File: config.mk
export PLATFORM = asap7
export DESIGN_NAME = measure_display
export DESIGN_NICKNAME = d
export VERILOG_FILES = /design/src/rtl/measure_display.sv
export SDC_FILE = /design/constraint.sdc
export NUM_CORES = 1
export LEC_CHECK = 0
export BUFFER_PORTS_ARGS = -buffer_cell BUFx2_ASAP7_75t_R
export CORE_UTILIZATION = 55
export CORNER = TC
export CTS_CLUSTER_DIAMETER = 8
export DETAILED_ROUTE_END_ITERATION = 7
export PLACE_DENSITY = 0.76
export SYNTH_ARGS = -nofsm -noshare
export SYNTH_HDL_FRONTEND = slang
export SYNTH_SLANG_ARGS = --single-unit
export TNS_END_PERCENT = 10
File: constraint.sdc
# times in ps, capacitances in fF
create_clock -name clock -period 549 [get_ports clock]
set_input_delay 27.45 -clock clock [delete_from_list [all_inputs] [get_ports clock]]
set_output_delay 27.45 -clock clock [all_outputs]
set_load 5 [all_outputs]
File: src/rtl/measure_display.sv
// Samples a 14-bit measurement, converts it to BCD with an iterative double-dabble
// engine and drives four active-low seven-segment digits with blanking and over-range.
//
// state | meaning
// IDLE  | waiting for refresh tick or update request
// LOAD  | capture num/enable, clear BCD, arm bit counter
// SHIFT | one add-3/shift step per cycle, 14 steps
// LATCH | hex outputs show the new value, done pulses
module measure_display #(
  parameter int REFRESH_DIV = 500000,
  parameter bit BLANK_ZEROS = 1'b1
) (
  input  logic        clock,
  input  logic        resetn,
  input  logic [13:0] num,
  input  logic        enable,
  input  logic        update,
  output logic [6:0]  hex0,
  output logic [6:0]  hex1,
  output logic [6:0]  hex2,
  output logic [6:0]  hex3,
  output logic        busy,
  output logic        done
);

  typedef enum logic [1:0] {IDLE, LOAD, SHIFT, LATCH} state_t;

  localparam logic [6:0] SEG_OFF  = 7'h7F;
  localparam logic [6:0] SEG_DASH = 7'b0111111;

  state_t      state, state_nxt;
  logic [23:0] refresh_cnt;
  logic        tick;
  logic [13:0] bin, num_cap;
  logic        en_cap;
  logic [15:0] bcd, bcd_adj, bcd_nxt;
  logic [13:0] bin_nxt;
  logic [29:0] shifted;
  logic [3:0]  bit_cnt;
  logic [3:0]  d0, d1, d2, d3;
  logic        blank1, blank2, blank3;
  logic [6:0]  hex0_nxt, hex1_nxt, hex2_nxt, hex3_nxt;

  function automatic logic [6:0] seg7(input logic [3:0] d);
    case (d)
      4'd0:    seg7 = 7'b1000000;
      4'd1:    seg7 = 7'b1111001;
      4'd2:    seg7 = 7'b0100100;
      4'd3:    seg7 = 7'b0110000;
      4'd4:    seg7 = 7'b0011001;
      4'd5:    seg7 = 7'b0010010;
      4'd6:    seg7 = 7'b0000010;
      4'd7:    seg7 = 7'b1111000;
      4'd8:    seg7 = 7'b0000000;
      4'd9:    seg7 = 7'b0010000;
      default: seg7 = SEG_OFF;
    endcase
  endfunction

  assign tick = (refresh_cnt == 24'(REFRESH_DIV - 1));

  always_ff @(posedge clock or negedge resetn) begin
    if (!resetn) refresh_cnt <= '0;
    else         refresh_cnt <= tick ? '0 : refresh_cnt + 24'd1;
  end

  always_ff @(posedge clock or negedge resetn) begin
    if (!resetn) state <= IDLE;
    else         state <= state_nxt;
  end

  always_comb begin
    state_nxt = state;
    busy      = 1'b0;
    done      = 1'b0;
    case (state)
      IDLE:  if (tick || update) state_nxt = LOAD;
      LOAD:  begin busy = 1'b1; state_nxt = SHIFT; end
      SHIFT: begin busy = 1'b1; if (bit_cnt == 4'd0) state_nxt = LATCH; end
      LATCH: begin busy = 1'b1; done = 1'b1; state_nxt = IDLE; end
      default: state_nxt = IDLE;
    endcase
  end

  // add-3 correction per nibble, then one shift of the combined {bcd, bin} register
  always_comb begin
    bcd_adj = bcd;
    for (int i = 0; i < 4; i++) begin
      if (bcd[4*i +: 4] >= 4'd5) bcd_adj[4*i +: 4] = bcd[4*i +: 4] + 4'd3;
    end
    shifted = {bcd_adj, bin} << 1;
    bcd_nxt = shifted[29:14];
    bin_nxt = shifted[13:0];
  end

  // hex values are formed from the result of the final shift so they land with done
  always_comb begin
    d0 = bcd_nxt[3:0];
    d1 = bcd_nxt[7:4];
    d2 = bcd_nxt[11:8];
    d3 = bcd_nxt[15:12];
    blank3 = BLANK_ZEROS && (d3 == 4'd0);
    blank2 = blank3 && (d2 == 4'd0);
    blank1 = blank2 && (d1 == 4'd0);
    hex0_nxt = SEG_OFF;
    hex1_nxt = SEG_OFF;
    hex2_nxt = SEG_OFF;
    hex3_nxt = SEG_OFF;
    if (en_cap) begin
      if (num_cap > 14'd9999) begin
        hex0_nxt = SEG_DASH;
        hex1_nxt = SEG_DASH;
        hex2_nxt = SEG_DASH;
        hex3_nxt = SEG_DASH;
      end else begin
        hex0_nxt = seg7(d0);
        hex1_nxt = blank1 ? SEG_OFF : seg7(d1);
        hex2_nxt = blank2 ? SEG_OFF : seg7(d2);
        hex3_nxt = blank3 ? SEG_OFF : seg7(d3);
      end
    end
  end

  always_ff @(posedge clock or negedge resetn) begin
    if (!resetn) begin
      bin     <= '0;
      num_cap <= '0;
      en_cap  <= 1'b0;
      bcd     <= '0;
      bit_cnt <= '0;
      hex0    <= SEG_OFF;
      hex1    <= SEG_OFF;
      hex2    <= SEG_OFF;
      hex3    <= SEG_OFF;
    end else begin
      case (state)
        LOAD: begin
          bin     <= num;
          num_cap <= num;
          en_cap  <= enable;
          bcd     <= '0;
          bit_cnt <= 4'd13;
        end
        SHIFT: begin
          bcd     <= bcd_nxt;
          bin     <= bin_nxt;
          bit_cnt <= bit_cnt - 4'd1;
          if (bit_cnt == 4'd0) begin
            hex0 <= hex0_nxt;
            hex1 <= hex1_nxt;
            hex2 <= hex2_nxt;
            hex3 <= hex3_nxt;
          end
        end
        default: ;
      endcase
    end
  end

endmodule

File: asap7_excerpts/config.mk
# Some lines of asap7/config.mk
# The design's config.mk overrides what is set with ?=.
export DONT_USE_CELLS          = *x1p*_ASAP7* *xp*_ASAP7*
export DONT_USE_CELLS          += SDF* ICG*
export IO_PLACER_H             ?= M4
export IO_PLACER_V             ?= M5
export PLACE_DENSITY ?= 0.60
export MIN_ROUTING_LAYER       ?= M2
export MIN_CLK_ROUTING_LAYER   ?= M4
export MAX_ROUTING_LAYER       ?= M7
File: asap7_excerpts/tech.lef
# Some lines of asap7/lef/asap7_tech_1x_201209.lef
LAYER M1
  TYPE ROUTING ;
  DIRECTION VERTICAL ;
  PITCH 0.036 ;
  WIDTH 0.018 ;
END M1
LAYER M2
  TYPE ROUTING ;
  DIRECTION HORIZONTAL ;
  WIDTH 0.018 ;
  PITCH 0.045 0.036 ;
END M2
LAYER M3
  TYPE ROUTING ;
  DIRECTION VERTICAL ;
  PITCH 0.036 ;
  WIDTH 0.018 ;
END M3
LAYER M4
  TYPE ROUTING ;
  DIRECTION HORIZONTAL ;
  PITCH 0.048 ;
  WIDTH 0.024 ;
END M4
LAYER M5
  TYPE ROUTING ;
  DIRECTION VERTICAL ;
  PITCH 0.048 ;
  WIDTH 0.024 ;
END M5
LAYER M6
  TYPE ROUTING ;
  DIRECTION HORIZONTAL ;
  PITCH 0.064 ;
  WIDTH 0.032 ;
END M6
LAYER M7
  TYPE ROUTING ;
  DIRECTION VERTICAL ;
  PITCH 0.064 ;
  WIDTH 0.032 ;
  TYPE ROUTING ;
  DIRECTION VERTICAL ;
END M7
# Some lines of asap7/lef/asap7sc7p5t_28_R_1x_220121a.lef
SITE asap7sc7p5t
  CLASS CORE ;
  SIZE 0.054 BY 0.270 ;
END asap7sc7p5t
File: asap7_excerpts/setRC.tcl
# Some lines of asap7/setRC.tcl
# Resistance in kohm and capacitance in fF, per um of wire. Final timing uses extracted values instead.
set_layer_rc -layer M2 -resistance 4.62311E-02 -capacitance 1.84542E-01
set_layer_rc -layer M3 -resistance 3.63251E-02 -capacitance 1.53955E-01
set_layer_rc -layer M4 -resistance 2.03083E-02 -capacitance 1.89434E-01
set_layer_rc -layer M5 -resistance 1.93005E-02 -capacitance 1.71593E-01
set_layer_rc -layer M6 -resistance 1.18619E-02 -capacitance 1.76146E-01
set_layer_rc -layer M7 -resistance 1.25311E-02 -capacitance 1.47030E-01
set_wire_rc -signal -resistance 3.23151E-02 -capacitance 1.73323E-01
set_wire_rc -clock -resistance 5.13971E-02 -capacitance 1.44549E-01
File: asap7_excerpts/cells.lib
/* Excerpt of the cell library that the flow read, with its values unchanged. Cells: for some kinds
   of gate, the type with the most instances after synthesis. Some cells of the worst setup path
   after layout are included. Delay tables are given for some arcs of that path, cut to the rows and
   columns near its slews and loads. The other tables are samples, cut to their first index points.
   All files have the units and conditions of the first. Everything else is left out. */
/* asap7/lib/NLDM/asap7sc7p5t_AO_RVT_TT_nldm_211120.lib.gz */
library (asap7sc7p5t_AO_RVT_TT_nldm_211120) {
  delay_model : table_lookup;
  capacitive_load_unit (1,ff);
  leakage_power_unit : "1pW";
  time_unit : "1ps";
  voltage_unit : "1V";
  nom_temperature : 25;
  nom_voltage : 0.7;
  operating_conditions (PVT_0P7V_25C) {
    process : 1;
    temperature : 25;
    voltage : 0.7;
  }
  cell (AO21x1_ASAP7_75t_R) {
    area : 0.08748;
    leakage_power () {
      value : 121.333;
    }
    pin (Y) {
      direction : output;
      function : "(A1 * A2) + (B)";
    }
    pin (A1) {
      direction : input;
      capacitance : 0.556025;
    }
    pin (A2) {
      direction : input;
      capacitance : 0.57002;
    }
    pin (B) {
      direction : input;
      capacitance : 0.570737;
    }
  }
}
/* asap7/lib/NLDM/asap7sc7p5t_INVBUF_RVT_TT_nldm_220122.lib.gz */
library (asap7sc7p5t_INVBUF_RVT_TT_nldm_211120) {
  lu_table_template (delay_template_7x7_x1) {
    variable_1 : input_net_transition;
    variable_2 : total_output_net_capacitance;
  }
  cell (BUFx3_ASAP7_75t_R) {
    area : 0.08748;
    pin (Y) {
      direction : output;
      function : "A";
      timing () {
        related_pin : "A";
        timing_sense : positive_unate;
        timing_type : combinational;
        cell_rise (delay_template_7x7_x1) {
          index_1 ("80, 160");
          index_2 ("23.04, 46.08");
          values ( \
            "62.842, 93.3083", \
            "72.6131, 103.187" \
          );
        }
      }
    }
    pin (A) {
      direction : input;
      capacitance : 0.62959;
    }
  }
  cell (INVx1_ASAP7_75t_R) {
    area : 0.04374;
    leakage_power () {
      value : 51.1588;
    }
    pin (Y) {
      direction : output;
      function : "!A";
    }
    pin (A) {
      direction : input;
      capacitance : 0.619928;
    }
  }
}
/* asap7/lib/NLDM/asap7sc7p5t_OA_RVT_TT_nldm_211120.lib.gz */
library (asap7sc7p5t_OA_RVT_TT_nldm_211120) {
  lu_table_template (delay_template_7x7_x1) {
    variable_1 : input_net_transition;
    variable_2 : total_output_net_capacitance;
  }
  cell (OA21x2_ASAP7_75t_R) {
    area : 0.10206;
    pin (Y) {
      direction : output;
      function : "(A1 * B) + (A2 * B)";
      timing () {
        related_pin : "A2";
        timing_sense : positive_unate;
        timing_type : combinational;
        cell_rise (delay_template_7x7_x1) {
          index_1 ("40, 80, 160");
          index_2 ("1.44, 2.88, 5.76");
          values ( \
            "30.4579, 34.2161, 40.6171", \
            "37.5219, 41.3087, 47.7612", \
            "46.9983, 50.9958, 57.5729" \
          );
        }
      }
    }
    pin (A1) {
      direction : input;
      capacitance : 0.554684;
    }
    pin (A2) {
      direction : input;
      capacitance : 0.584891;
    }
    pin (B) {
      direction : input;
      capacitance : 0.572654;
    }
  }
}
/* asap7/lib/NLDM/asap7sc7p5t_SEQ_RVT_TT_nldm_220123.lib */
library (asap7sc7p5t_SEQ_RVT_TT_nldm_220123) {
  lu_table_template (delay_template_7x7) {
    variable_1 : input_net_transition;
    variable_2 : total_output_net_capacitance;
  }
  power_lut_template (passive_power_template_7x1) {
    variable_1 : input_transition_time;
  }
  cell (DFFASRHQNx1_ASAP7_75t_R) {
    area : 0.37908;
    leakage_power () {
      value : 288.555;
    }
    pin (QN) {
      direction : output;
      function : "IQN";
      timing () {
        related_pin : "CLK";
        timing_sense : non_unate;
        timing_type : rising_edge;
        cell_rise (delay_template_7x7) {
          index_1 ("20, 40");
          index_2 ("11.52, 23.04");
          values ( \
            "108.496, 154.343", \
            "114.05, 160.054" \
          );
        }
      }
    }
    pin (CLK) {
      direction : input;
      capacitance : 0.462899;
      internal_power () {
        when : "(!D * !RESETN * !SETN * !QN)";
        rise_power (passive_power_template_7x1) {
          index_1 ("5, 10, 20");
          values ( \
            "0.267014, 0.264108, 0.259228" \
          );
        }
      }
    }
    pin (D) {
      direction : input;
      capacitance : 0.561679;
    }
    pin (RESETN) {
      direction : input;
      capacitance : 0.73979;
    }
    pin (SETN) {
      direction : input;
      capacitance : 1.07945;
    }
    ff (IQN,IQNN) {
      clear : "!SETN";
      clocked_on : "CLK";
      next_state : "!D";
      preset : "!RESETN";
    }
  }
}
/* asap7/lib/NLDM/asap7sc7p5t_SIMPLE_RVT_TT_nldm_211120.lib.gz */
library (asap7sc7p5t_SIMPLE_RVT_TT_nldm_211120) {
  lu_table_template (delay_template_7x7_x1) {
    variable_1 : input_net_transition;
    variable_2 : total_output_net_capacitance;
  }
  cell (NAND2x1_ASAP7_75t_R) {
    area : 0.08748;
    pin (Y) {
      direction : output;
      function : "(!A) + (!B)";
      timing () {
        related_pin : "A";
        timing_sense : negative_unate;
        timing_type : combinational;
        cell_rise (delay_template_7x7_x1) {
          index_1 ("40, 80, 160");
          index_2 ("11.52, 23.04, 46.08");
          values ( \
            "66.2966, 111.945, 202.613", \
            "81.6269, 126.7, 217.199", \
            "110.823, 157.212, 247.532" \
          );
        }
      }
      timing () {
        related_pin : "B";
        timing_sense : negative_unate;
        timing_type : combinational;
        cell_fall (delay_template_7x7_x1) {
          index_1 ("40, 80, 160");
          index_2 ("11.52, 23.04");
          values ( \
            "49.335, 82.1571", \
            "62.8081, 95.4389", \
            "82.4591, 122.475" \
          );
        }
      }
    }
    pin (A) {
      direction : input;
      capacitance : 0.990183;
    }
    pin (B) {
      direction : input;
      capacitance : 0.990331;
    }
  }
}
The excerpt's cells in the synthesized netlist --
Instances and area:
- DFFASRHQNx1 | count 99, total area 37.529 um2
- INVx1 | count 75, total area 3.280 um2
- AO21x1 | count 68, total area 5.949 um2
- NAND2x1 | count 49, total area 4.287 um2
- OA21x2 | count 33, total area 3.368 um2
- BUFx3 | count 1, total area 0.087 um2
- other types (27) | count 296, total area 32.280 um2
- total | count 621, total area 86.780 um2

Slew, load and delay along the final worst setup path --
Extracted parasitics: loads include the wires, and delays are computed at the effective capacitance, not at the whole load.
Start of the path: kind register to register, launch clock arrival 66.2 ps
Arcs:
- DFFASRHQNx1 | arc CLK->QN, edges rise->rise, input wire delay 0.0 ps, input transition 27.8 ps, load 11.91 fF, cell delay 111.3 ps, arrival at the output 177.5 ps
- BUFx3 | arc A->Y, edges rise->rise, input wire delay 0.8 ps, input transition 118.7 ps, load 34.67 fF, cell delay 77.3 ps, arrival at the output 255.6 ps
- NAND2x1 | arc B->Y, edges rise->fall, input wire delay 2.4 ps, input transition 116.8 ps, load 13.16 fF, cell delay 75.9 ps, arrival at the output 333.9 ps
- NAND2x1 | arc A->Y, edges fall->rise, input wire delay 0.8 ps, input transition 106.5 ps, load 13.60 fF, cell delay 98.7 ps, arrival at the output 433.4 ps
- OA21x2 | arc A2->Y, edges rise->rise, input wire delay 1.4 ps, input transition 142.0 ps, load 0.77 fF, cell delay 43.0 ps, arrival at the output 477.9 ps
At the end point: arrival time 477.9 ps, data required time 598.1 ps, path slack 120.2 ps

==> summary.md <==
| Metric | Value |
|---|---|
| H-tree depth | 3 |
| Slew headroom | between 30 and 40% |
| Slew @ Worst Pin | around 220 ps |
| First-pass GRT wire length | 2600 um |
| Number of global-route vias before repair | approximately 5,600 |
| Drt total wl | about 1600 um |
| Top FF cell, synth | DFFASRHQNx1 |
| Syn Inst Count | 621 |
| CP Launch Type | flop |
| Detail Route Antenna Nets | 0 |
| Reg-to-Reg End | bin[13] |
| Most used cell along the critical path | NAND2x1 |
| Fin Setup TNS | 0 ps |
| Critical Path AT | around 480 ps |
| Top-area cell type share of the netlist area | 43.2% |
| R2R depth | 4 |
| CTS tree | done |
| Drt drc | 0 |
| WP data required | 598 ps |
| Clk slew on worst S/H paths | 28 ps |
| Pleak | roughly 69 nW |
| Slowest stage cell on the critical path | DFFASRHQNx1 |
| Min Tclk post-route | between 400 and 500 ps |
| Non-filler instance count after layout | about 860 |
| Largest net degree at the start of global routing | 64 |
| Post-CTS Setup Repair Bufs | 0 |
| # IOs | between 40 and 50 |
| Crit Reg-Reg Startpoint | state[0] |
| Fill cells | between 800 and 900 |
| Power density cells | 11,700 nW/um2 |
| Part of the cycle the worst path needs | around 78% |
| Worst Setup Path Type | reg2reg |
| Worst hold stages | 3 |
| Vias per Instance | just over 7 |
| Die ar. | roughly 210 um2 |
| Register bit total from synthesis | about 100 |
| Crit Path Max Fanout | 42 |
| Avg Cell Area, Syn | about 0.14 um2 |
| DR vias | roughly 6,200 |
| Max Buffers Root-to-Sink | 2 |
| Final setup violation count | 0 |
| CORE AREA | roughly 160 um2 |
| CP endpoint kind | flop |
| Netlist Area Pre-Place | ~87 um2 |
| Asr flop ratio synth | between 90% and 100% |
| Starting Density | 55.8% |
| R2R Setup Slk | roughly 120 ps |
| RSZ-0062 raised after global routing | false |
| Final hold slack | between 5 and 6 ps |
| Placed Instances | between 800 and 900 |
| Post-synth top cells | DFFASRHQNx1 (99), INVx1 (75), AO21x1 (68) |
| Unique masters post-synth | 33 |
| Detailed Place HPWL | between 1000 and 1500 um |
| Hold endpoint | bin[2] |
| Vert. Die Dim | ~15 um |
| Synth area leaders | DFFASRHQNx1 (43%), AO21x1 (6.9%), NAND2x1 (4.9%) |
| Root Driver | BUFx4 |
| Fin. Hold Viols | 0 |
| Antenna diode count | 0 |
| Fmax | 2330 MHz |
| Sequential cell area fraction in the yosys report | 43.2% |
| Die Wd | about 15 um |
| Worst-skew pair later-pin latency | about 67 ps |
| CP peak stage delay | 111 ps |
| Hold_sp | num[2] |
| YS warnings | 1 |
| Fin nets | just under 800 |
| Share of cells above drive strength 1 | 27.9% |
| Cell with the most instances after synthesis | DFFASRHQNx1 |
| Max-cap violations | 0 |
| Total CTS buffers | 9 |
| Initial drt markers | 201 |
| Area leader, netlist | DFFASRHQNx1 |
| Maximum VDD drop | ~0.0032 V |
| Drt wl/cell | 1.82 um |
| Clock Skew | around 5.0 ps |
| Synthesis-to-layout area growth | 12.9% |
| Global Route Usage Sum | a little under a tenth |
| Grt total ovfl | 0 |
| Status | finished, final reports clean |
| PortBufs | 47 |
| Cell Chain, Critical Path | BUFx3 > NAND2x1 > NAND2x1 > OA21x2 |
| Placer congestion estimate | approximately 0.55 |
| Row count | 46 |
| TritonCTS Sinks | 99 |
| Slew Limit Fails | 0 |
| Drt first pass iters | 4 |
| Hold crit path type | in2reg |
-- report_power, final --
group,internal [W],total (W),switching (W)
Combinational,0.000312,0.000647,0.000335
Clock,0.0000519,0.000121,0.0000692
Sequential,0.000271,0.000376,0.000105
-- stage by stage --
stage	setup WS (ps)	power (W)	instance area, um2	util [%]
after global routing	105	0.00119	98.0	63.0
after detailed placement	127	0.00102	94.4	60.7
after floorplan	168	0.000952	91.1	-
after global placement	138	0.00101	94.4	60.7
after CTS	121	0.00114	98.0	63.0
final	120	0.00114	98.0	63.0
-- cell usage in the layout, fill, tap and decap left out, types with 7 or more instances in the layout --
cell	instances
BUFx4	9
DFFASRHQNx1	99
XNOR2x2	14
AO32x1	14
AOI21x1	12
OAI22x1	10
OR2x2	11
AND4x1	11
INVx1	75
BUFx2	71
OR4x1	8
OAI21x1	15
BUFx3	7
AO21x1	68
OA21x2	33
NOR2x1	22
XOR2x2	14
TIEHIx1	99
AOI22x1	17
AND3x1	13
OR3x1	24
OA211x2	26
NAND2x1	49
AND2x2	17
-- cell families (layout without fill, tap and decap cells) --
group,count (synthesis),count (layout),share of synthesized area (%)
buffers and inverters,120,168,7.58
XOR/XNOR,28,28,5.17
adder cells (fa/ha/maj),1,1,0.151
AO/OA/AOI/OAI,208,208,26.5
other,1,99,0.0504
flip-flops,99,99,43.2
AND/OR/NAND/NOR,164,164,17.3
-- worst max-delay path by stage --
stage	slack, ps	to	startpoint
2_1_floorplan	168	refresh_cnt[20]	refresh_cnt[0]
4_1_cts	121	bin[13]	state[0]
5_1_grt	105	bin[13]	state[0]
3_5_place_dp	127	bin[13]	state[0]
3_3_place_gp	138	bin[13]	state[0]
6_report	120	bin[13]	state[0]
-- cell type report --
cell class | count | area, um2 | share of cell area [%]
Multi-Input combinational cell | 401 | 42.6 | 43.5
Sequential cell | 99 | 37.5 | 38.3
Timing Repair Buffer | 78 | 5.79 | 5.91
Tie cell | 99 | 4.33 | 4.42
Inverter | 75 | 3.28 | 3.35
Tap cell | 92 | 2.68 | 2.74
Clock buffer | 12 | 1.47 | 1.50
Clock inverter | 3 | 0.248 | 0.253
-- registers in the layout, summed over array words and instances, names as in the netlist --
signal and count:
refresh_cnt 24, bcd 16, bin 14, num_cap 10, hex0 7, hex1 7
hex2 7, hex3 7, bit_cnt 4, state 2, en_cap 1
-- worst max-delay path, delay by kind of cell, from the launching register on --
kind                   cells  cell delay [ps]
AND/OR/NAND/NOR            2              175
buffers and inverters      1               77
AO/OA/AOI/OAI              1               43
flip-flops                 1              111
-- metal layers --
metal	track usage, %	up-vias	routed length [um]
M1	-	2332	-
M5	2.78	0	37
M7	0	-	0
M2	21.0	3457	567
M3	19.3	371	812
M4	1.92	38	150
M6	0	0	0
-- timing repair --
| item | in CTS | in global routing |
|---|---|---|
| endpoints found under the hold margin | 15 | 0 |
| hold buffers | 25 | 0 |
| resized for setup | 0 | 0 |
(Power assumes the default switching activity.)
